$ cat src/rtl/adder_tree_pipe_if.sv
`default_nettype none
// +--------------------------------------------------------------------------+
// | adder_tree_pipe_if : valid/ready handshake and data bundle for the       |
// | pipelined adder tree. Revision 1.0                                       |
// +--------------------------------------------------------------------------+
interface adder_tree_pipe_if #(
  parameter int NUM_INPUTS = 9,
  parameter int DATA_WIDTH = 64
);
  logic                             in_valid;
  logic                             in_ready;
  logic [NUM_INPUTS*DATA_WIDTH-1:0] din;
  logic [NUM_INPUTS-1:0]            in_mask;
  logic                             out_valid;
  logic                             out_ready;
  logic [DATA_WIDTH-1:0]            dout;
  logic                             ovf;

  modport master (
    output in_valid, din, in_mask, out_ready,
    input  in_ready, out_valid, dout, ovf
  );

  modport slave (
    input  in_valid, din, in_mask, out_ready,
    output in_ready, out_valid, dout, ovf
  );
endinterface
`default_nettype wire

$ cat src/rtl/adder_tree_pipe.sv
`default_nettype none
// +--------------------------------------------------------------------------+
// | adder_tree_pipe : pipelined signed N-input adder tree, global stall,     |
// | per-lane mask, overflow flag. ADDER_TREE_SAT_EN selects saturating dout. |
// | Revision 1.0                                                             |
// +--------------------------------------------------------------------------+
module adder_tree_pipe #(
  parameter int NUM_INPUTS = 9,
  parameter int DATA_WIDTH = 64
) (
  input  logic              clk,
  input  logic              reset,
  adder_tree_pipe_if.slave  bus
);
  localparam int LEVELS = $clog2(NUM_INPUTS);
  localparam int W      = DATA_WIDTH + LEVELS;

  localparam logic [DATA_WIDTH-1:0] C_MAX = {1'b0, {(DATA_WIDTH-1){1'b1}}};
  localparam logic [DATA_WIDTH-1:0] C_MIN = {1'b1, {(DATA_WIDTH-1){1'b0}}};

  logic              advance;
  logic [LEVELS:0]   vld_q;
  logic [LEVELS:0]   vld_d;
  logic [DATA_WIDTH-1:0] dout_q, dout_d;
  logic              ovf_q, ovf_d;
  logic signed [W-1:0] sum;
  logic [LEVELS:0]   top;

  assign advance      = !vld_q[LEVELS] || bus.out_ready;
  assign bus.in_ready = advance;
  assign bus.out_valid = vld_q[LEVELS];
  assign bus.dout     = dout_q;
  assign bus.ovf      = ovf_q;

  // vld_d[i] is the valid bit entering register stage i; stage LEVELS is the output stage
  always_comb begin
    vld_d[0] = bus.in_valid;
    for (int i = 1; i <= LEVELS; i++) begin
      vld_d[i] = vld_q[i-1];
    end
  end

  always_ff @(posedge clk) begin
    if (reset) begin
      vld_q <= '0;
    end else if (advance) begin
      vld_q <= vld_d;
    end
  end

  for (genvar l = 0; l <= LEVELS; l++) begin : g_lvl
    localparam int CNT = (NUM_INPUTS + (1 << l) - 1) >> l;
    logic signed [W-1:0] node [CNT];

    if (l == 0) begin : g_entry
      for (genvar k = 0; k < CNT; k++) begin : g_lane
        logic signed [DATA_WIDTH-1:0] lane;
        assign lane    = bus.din[k*DATA_WIDTH +: DATA_WIDTH];
        assign node[k] = bus.in_mask[k] ? W'(lane) : '0;
      end
    end else begin : g_reduce
      localparam int PCNT = (NUM_INPUTS + (1 << (l - 1)) - 1) >> (l - 1);
      for (genvar k = 0; k < CNT; k++) begin : g_node
        if (2*k + 1 < PCNT) begin : g_pair
          always_ff @(posedge clk) begin
            if (advance) begin
              node[k] <= g_lvl[l-1].node[2*k] + g_lvl[l-1].node[2*k+1];
            end
          end
        end else begin : g_odd
          always_ff @(posedge clk) begin
            if (advance) begin
              node[k] <= g_lvl[l-1].node[2*k];
            end
          end
        end
      end
    end
  end

  assign sum = g_lvl[LEVELS].node[0];
  // the sum fits DATA_WIDTH exactly when all bits from the result sign bit upward agree
  assign top = sum[W-1:DATA_WIDTH-1];

  always_comb begin
    ovf_d = !((&top) || !(|top));
`ifdef ADDER_TREE_SAT_EN
    dout_d = ovf_d ? (sum[W-1] ? C_MIN : C_MAX) : sum[DATA_WIDTH-1:0];
`else
    dout_d = sum[DATA_WIDTH-1:0];
`endif
  end

  always_ff @(posedge clk) begin
    if (reset) begin
      dout_q <= '0;
      ovf_q  <= 1'b0;
    end else if (advance && vld_d[LEVELS]) begin
      dout_q <= dout_d;
      ovf_q  <= ovf_d;
    end
  end
endmodule
`default_nettype wire

$ cat src/flat_wrapper.sv
// flat-port wrapper written by rule: the top's interface ports become plain ports
module adder_tree_pipe_flat 
#(
  parameter int NUM_INPUTS = 9,
  parameter int DATA_WIDTH = 64
)
  (clk, reset, bus_in_valid, bus_din, bus_in_mask, bus_out_ready, bus_in_ready, bus_out_valid, bus_dout, bus_ovf);
  adder_tree_pipe_if #(.NUM_INPUTS(NUM_INPUTS), .DATA_WIDTH(DATA_WIDTH)) bus_i ();
  input  logic clk;
  input  logic reset;
  input wire logic [$bits(bus_i.in_valid)-1:0] bus_in_valid;
  input wire logic [$bits(bus_i.din)-1:0] bus_din;
  input wire logic [$bits(bus_i.in_mask)-1:0] bus_in_mask;
  input wire logic [$bits(bus_i.out_ready)-1:0] bus_out_ready;
  output wire logic [$bits(bus_i.in_ready)-1:0] bus_in_ready;
  output wire logic [$bits(bus_i.out_valid)-1:0] bus_out_valid;
  output wire logic [$bits(bus_i.dout)-1:0] bus_dout;
  output wire logic [$bits(bus_i.ovf)-1:0] bus_ovf;
  assign bus_i.in_valid = bus_in_valid;
  assign bus_i.din = bus_din;
  assign bus_i.in_mask = bus_in_mask;
  assign bus_i.out_ready = bus_out_ready;
  assign bus_in_ready = bus_i.in_ready;
  assign bus_out_valid = bus_i.out_valid;
  assign bus_dout = bus_i.dout;
  assign bus_ovf = bus_i.ovf;
  adder_tree_pipe #(.NUM_INPUTS(NUM_INPUTS), .DATA_WIDTH(DATA_WIDTH)) u_core (.clk(clk), .reset(reset), .bus(bus_i));
endmodule
$ cat config.mk
export PLATFORM = asap7
export DESIGN_NAME = adder_tree_pipe_flat
export DESIGN_NICKNAME = d
export VERILOG_FILES = /design/src/rtl/adder_tree_pipe_if.sv /design/src/rtl/adder_tree_pipe.sv /design/src/flat_wrapper.sv
export SDC_FILE = /design/constraint.sdc
export NUM_CORES = 2
export LEC_CHECK = 0
export ABC_CLOCK_PERIOD_IN_PS = 623
export BUFFER_PORTS_ARGS = -buffer_cell BUFx3_ASAP7_75t_R
export CAP_MARGIN = 20
export CORE_MARGIN = 0.5
export CORE_UTILIZATION = 45
export CORNER = TC
export CTS_CLUSTER_SIZE = 14
export DETAILED_ROUTE_END_ITERATION = 10
export PLACE_DENSITY_LB_ADDON = 0.1
export SETUP_SLACK_MARGIN = 5.0
export SLEW_MARGIN = 20
export SYNTH_ARGS = -nofsm -noshare
export SYNTH_HDL_FRONTEND = slang
export SYNTH_SLANG_ARGS = --single-unit
$ cat constraint.sdc
# times in ps, capacitances in fF
create_clock -name clk -period 623 [get_ports clk]
set_clock_uncertainty 20 [all_clocks]
set_input_delay 0 -clock clk [delete_from_list [all_inputs] [get_ports clk]]
set_output_delay 0 -clock clk [all_outputs]
set_load 0.5 [all_outputs]
=== Word-level counts from Yosys, hierarchy flattened ===
Memories as Yosys holds them, arrays and structs flattened.
Index checks and enable logic that the tools add are counted.
Widths: inputs -> output; s select.

* $add $sub $neg: 8
* Muxes and demuxes: 11
* Reduce and logical (&&, ||, !) cells: 8

{| class="wikitable"
|+ Operators with widths
! operator !! number
|-
| $mux 68 || 9
|-
| $add 68x68->68 || 8
|-
| $reduce_and 5->1 || 1
|-
| $reduce_or 5->1 || 1
|-
| $logic_not 1->1 || 3
|-
| $logic_or 1x1->1 || 2
|-
| $mux 1 || 2
|-
| $logic_and 1x1->1 || 1
|}

* Flip-flop bits (word level): 70
* Memory bits (writable): 748
* Output and inout port bits: 67
* Logic and storage cells: 34
* Memories kept: 4

{| class="wikitable"
|+ Memories
! name !! words !! bits a word !! rd ports !! clocked after memory_dff !! write ports !! line !! text
|-
| u_core.g_lvl[1].node || 5 || 68 || 5 || 0 || 5 || adder_tree_pipe.sv:53 || <nowiki>logic signed [W-1:0] node [CNT];</nowiki>
|-
| u_core.g_lvl[2].node || 3 || 68 || 3 || 0 || 3 || adder_tree_pipe.sv:53 ||
|-
| u_core.g_lvl[3].node || 2 || 68 || 2 || 0 || 2 || adder_tree_pipe.sv:53 ||
|-
| u_core.g_lvl[4].node || 1 || 68 || 1 || 0 || 1 || adder_tree_pipe.sv:53 ||
|}

=== Depth between registers and ports, before layout ===
* Word-level depth: 4
* Depth in mapped cells: 20
* Mapped depth without buffers: 14

=== Least setup slack after synthesis ===
Ideal clock, no wire load.

* Kind: input-to-reg
* Start: input bus_in_mask[2]
* End: memory u_core.g_lvl[1].node[0][128] in the netlist's numbering
* Arrival time: 588.9 ps
* Required time: 585.0 ps
* Setup slack: -3.9 ps
* Stages on the path: 20
* Buffers on the path: 8
* Cells stage by stage: BUFx6f -> BUFx12f -> BUFx3 -> BUFx2 -> BUFx3 -> BUFx2 -> BUFx2 -> BUFx2 -> AND2x2 -> FAx1 -> OR3x1 -> AO32x1 -> OAI21x1 -> AO222x2 -> OR3x1 -> OA211x2 -> AO221x1 -> AO221x1 -> XOR2x2 -> OA21x2

{| class="wikitable"
|+ RTL lines
! item !! line !! text
|-
| start: declaration || flat_wrapper.sv:13 || <nowiki>input wire logic [$bits(bus_i.in_mask)-1:0] bus_in_mask;</nowiki>
|-
| end: declaration || adder_tree_pipe.sv:53 ||
|}

==> results by group <==
Outcome
  – Status: finished, final reports clean

Route
  – M2 wire length: 13.4 mm
  – Number of vias per cell: 7.89
  – Post-DRT Antenna Nets: 0
  – Vias: 103,000
  – Routed WL per cell: 2.55 µm
  – Post-Route WL: 33.2 mm
  – WL M4: 2.84 mm
  – DRC Markers: 0
  – First-pass iteration count of the detailed router: 4
  – M3 WL: 16.4 mm
  – Initial drt markers: 2,561

Critical path
  – WP data arrival: 605 ps
  – Critical Path Most Common Cell: AO21x1
  – Crit-path max cell delay: 66 ps
  – Crit path max-delay family: compound AO/OA/AOI/OAI gates
  – Slowest CP cell: DFFHQNx1
  – Crit-path cells: NOR2x1 -> FAx1 -> MAJx2 -> AOI21x1 -> AND5x1 -> OA31x2 -> AO21x1 -> AO21x1 -> AO31x2 -> AO21x1 -> AND5x1 -> AOI211x1 -> OR3x1 -> OA211x2
  – Crit. End Element: flop
  – Worst Path Max Fanout: 4
  – Critical path type: reg2reg
  – WP buf/inv: 0
  – Worst path required time: 682 ps
  – Critical path startpoint category: flop

Timing
  – Worst slew margin: 21.8%
  – Hold_ws: 13.2 ps
  – Fin crit period: 546 ps
  – Final period util: 87.7%
  – Slew Limit Fails: 0
  – Max Fclk: 1830 MHz
  – RSZ-0062 raised after global routing: false
  – Setup_tns: 0 ps
  – Slew @ Worst Pin: 250 ps
  – Final setup fails: 0
  – Final Hold Fails: 0

Global routing
  – Largest net degree at the start of global routing: 106
  – First-pass GRT wire length: 49.8 mm
  – Grt total ovfl: 0
  – Vias in the first global route: 92,300
  – GRT Util Overall: 13.7%

Final layout
  – Ant. Diodes: 0
  – Most common cell after layout, fill and taps aside: BUFx2
  – Multi-input logic area: 900 µm²
  – Reg area: 232 µm²
  – Layout area overhead: 15.2%
  – Layout net count: 13,000
  – Final design utilization: 52.0%
  – Fillers: 14,900
  – Most frequent cells in the layout: BUFx2 (1,627), AND2x2 (1,305), AO21x1 (1,223)
  – Share of layout cells above drive strength 1: 52.1%

Placed design
  – Quantity of I/O buffers inserted on ports: 655
  – Dpl hpwl: 26.1 mm
  – Placer Congestion: 0.610

CTS
  – Clock transition at path regs: 13 ps
  – CTS tree: built
  – CTS buffer count: 66
  – Clock H-tree levels: 3
  – Post-cts resize count: 0
  – Clock Tree Buf Depth: 3
  – Clk Latency, worst-skew pair: 97 ps
  – Clock Tree Root: BUFx16f
  – CTS sink cnt: 794

Floorplanning
  – Number of core rows: 192
  – Die Wd: 53.0 µm
  – Initial Utilization: 45.2%
  – I/O pin total: 656
  – Die area: 0.00281 mm²
  – Die Height: 53.0 µm
  – Core area: 0.00269 mm²

Yosys
  – Post-synth ARST share: 0%
  – Post-synthesis sequential area ratio: 19.0%
  – Cell Area, Synth: 0.00122 mm²
  – Post-synth cell types: 47
  – Syn Inst Count: 10,700
  – Ys Warns: 3
  – Post-Syn Nets: 11,300
  – Synthesized area per cell: 0.114 µm²
  – Main synth FF type: DFFHQNx1
  – #FFs+latches synth: 794

Pwr
  – Worst VDD drop: 0.00431 V
  – P_leak: 1280 nW
  – Sequential power share: 27.7%
  – Clock network power share: 15.7%
  – Pwr dens: 7500 mW/mm²
  – Sw Share: 36.9%
  – Combinational power share: 56.6%
  – Switching power of the nets: 3.88 mW
  – Internal power: 6.62 mW

Hold path
  – HP Class: in2reg

Flow run
  – Max_cap viols: 0
## cell families after synthesis
logic type	synth area share, %
buffers and inverters	6.91
xor gates and xnor gates	13.3
DFF	19.0
adders and majority gates	4.28
AOI/OAI and AO/OA	28.3
and+or+nand+nor	28.2
## layer usage
layer / share of wire (%) / GRT usage, %
M7: 0 / 0
M6: 0 / 0
M5: 1.7 / 1.35
M4: 8.5 / 2.74
M3: 49 / 28.7
M2: 40 / 33.3
## cells in the mapped netlist (9+ instances only)
cell / n / area [µm²]
OR5x1: 9 / 1.05
FAx1: 12 / 2.45
NAND2x1: 808 / 70.7
XNOR2x1: 16 / 2.80
AO221x1: 126 / 18.4
OR4x1: 108 / 11.0
OA22x2: 19 / 2.77
BUFx3: 41 / 3.59
DFFHQNx1: 794 / 232
INVx1: 769 / 33.6
XOR2x2: 420 / 67.4
AO32x1: 173 / 20.2
AND4x1: 357 / 36.4
AOI221x1: 11 / 2.25
AOI211x1: 24 / 4.20
AND3x1: 414 / 36.2
AND2x2: 1305 / 114
MAJx2: 378 / 49.6
AO31x2: 15 / 3.50
AO21x1: 1223 / 107
XNOR2x2: 570 / 91.4
BUFx4f: 9 / 1.05
NOR2x1: 374 / 32.7
OA33x2: 12 / 1.75
NAND3x1: 11 / 1.76
OR3x1: 129 / 11.3
BUFx6f: 15 / 2.19
OAI21x1: 375 / 43.7
OA211x2: 293 / 34.2
AO22x1: 35 / 4.59
OA31x2: 26 / 5.69
AOI21x1: 164 / 19.1
OA21x2: 693 / 70.7
OR2x2: 279 / 24.4
AND5x1: 11 / 1.28
BUFx2: 588 / 42.9
## worst reg2reg max path, stage by stage, from the launching register on
cell      delay [ps]
DFFHQNx1          66
NOR2x1            22
FAx1              29
MAJx2             36
AOI21x1           25
AND5x1            48
OA31x2            28
AO21x1            29
AO21x1            35
AO31x2            32
AO21x1            30
AND5x1            44
AOI211x1          12
OR3x1             33
OA211x2           39
## power groups by stage
stage	clock network (mW)	logic (mW)	registers, mW
after floorplan	0	4.93	2.77
after global placement	0	5.64	2.95
after detailed placement	0	5.67	2.95
after CTS	1.66	5.94	2.92
after global routing	1.71	6.18	2.95
final	1.65	5.95	2.91
## through the flow
| step | instances | worst slack, ps | power [mW] | instance area, µm² |
|---|---|---|---|---|
| floorplan | 10700 | 9.40 | 7.70 | 1220 |
| global placement | 11300 | 63.8 | 8.60 | 1250 |
| CTS | 13000 | 75.2 | 10.5 | 1400 |
| finish | 13000 | 76.6 | 10.5 | 1400 |
| global route | 13000 | 57.1 | 10.8 | 1400 |
| detailed placement | 11300 | 60.1 | 8.63 | 1250 |
## registers in the layout, summed over array words and instances (netlist names)
signal	flops
u_core.bus.dout	64
u_core.bus.ovf	1
u_core.g_lvl.node	724
u_core.vld_q	5
## final cells by class
type                       instances  area share [%]
sequential                       794            16.5
tap                              578            1.20
clock inverter                     6           0.171
inverter                         772            2.42
clock buffer                      69            2.04
multi-input combinational       8432            64.3
timing repair buffer            2375            13.3
## path summary, 6_finish.rpt
kind,from,to,slack [ps],cells past startpoint
max,u_core.g_lvl[1].node[0][136]$_DFFE_PP_,u_core.g_lvl[2].node[0][134]$_DFFE_PP_,77,14
min,bus_din[385],u_core.g_lvl[1].node[0][205]$_DFFE_PP_,13,7
max reg2reg,u_core.g_lvl[1].node[0][136]$_DFFE_PP_,u_core.g_lvl[2].node[0][134]$_DFFE_PP_,77,14
min reg2reg,u_core.g_lvl[2].node[0][197]$_DFFE_PP_,u_core.g_lvl[3].node[0][129]$_DFFE_PP_,29,1
## repair_timing
item / CTS / global route
setup buffers: 0 / 0
hold buffers: 1627 / 0
hold endpoints to repair: 375 / 0
Power figures use the tool's default switching activity.
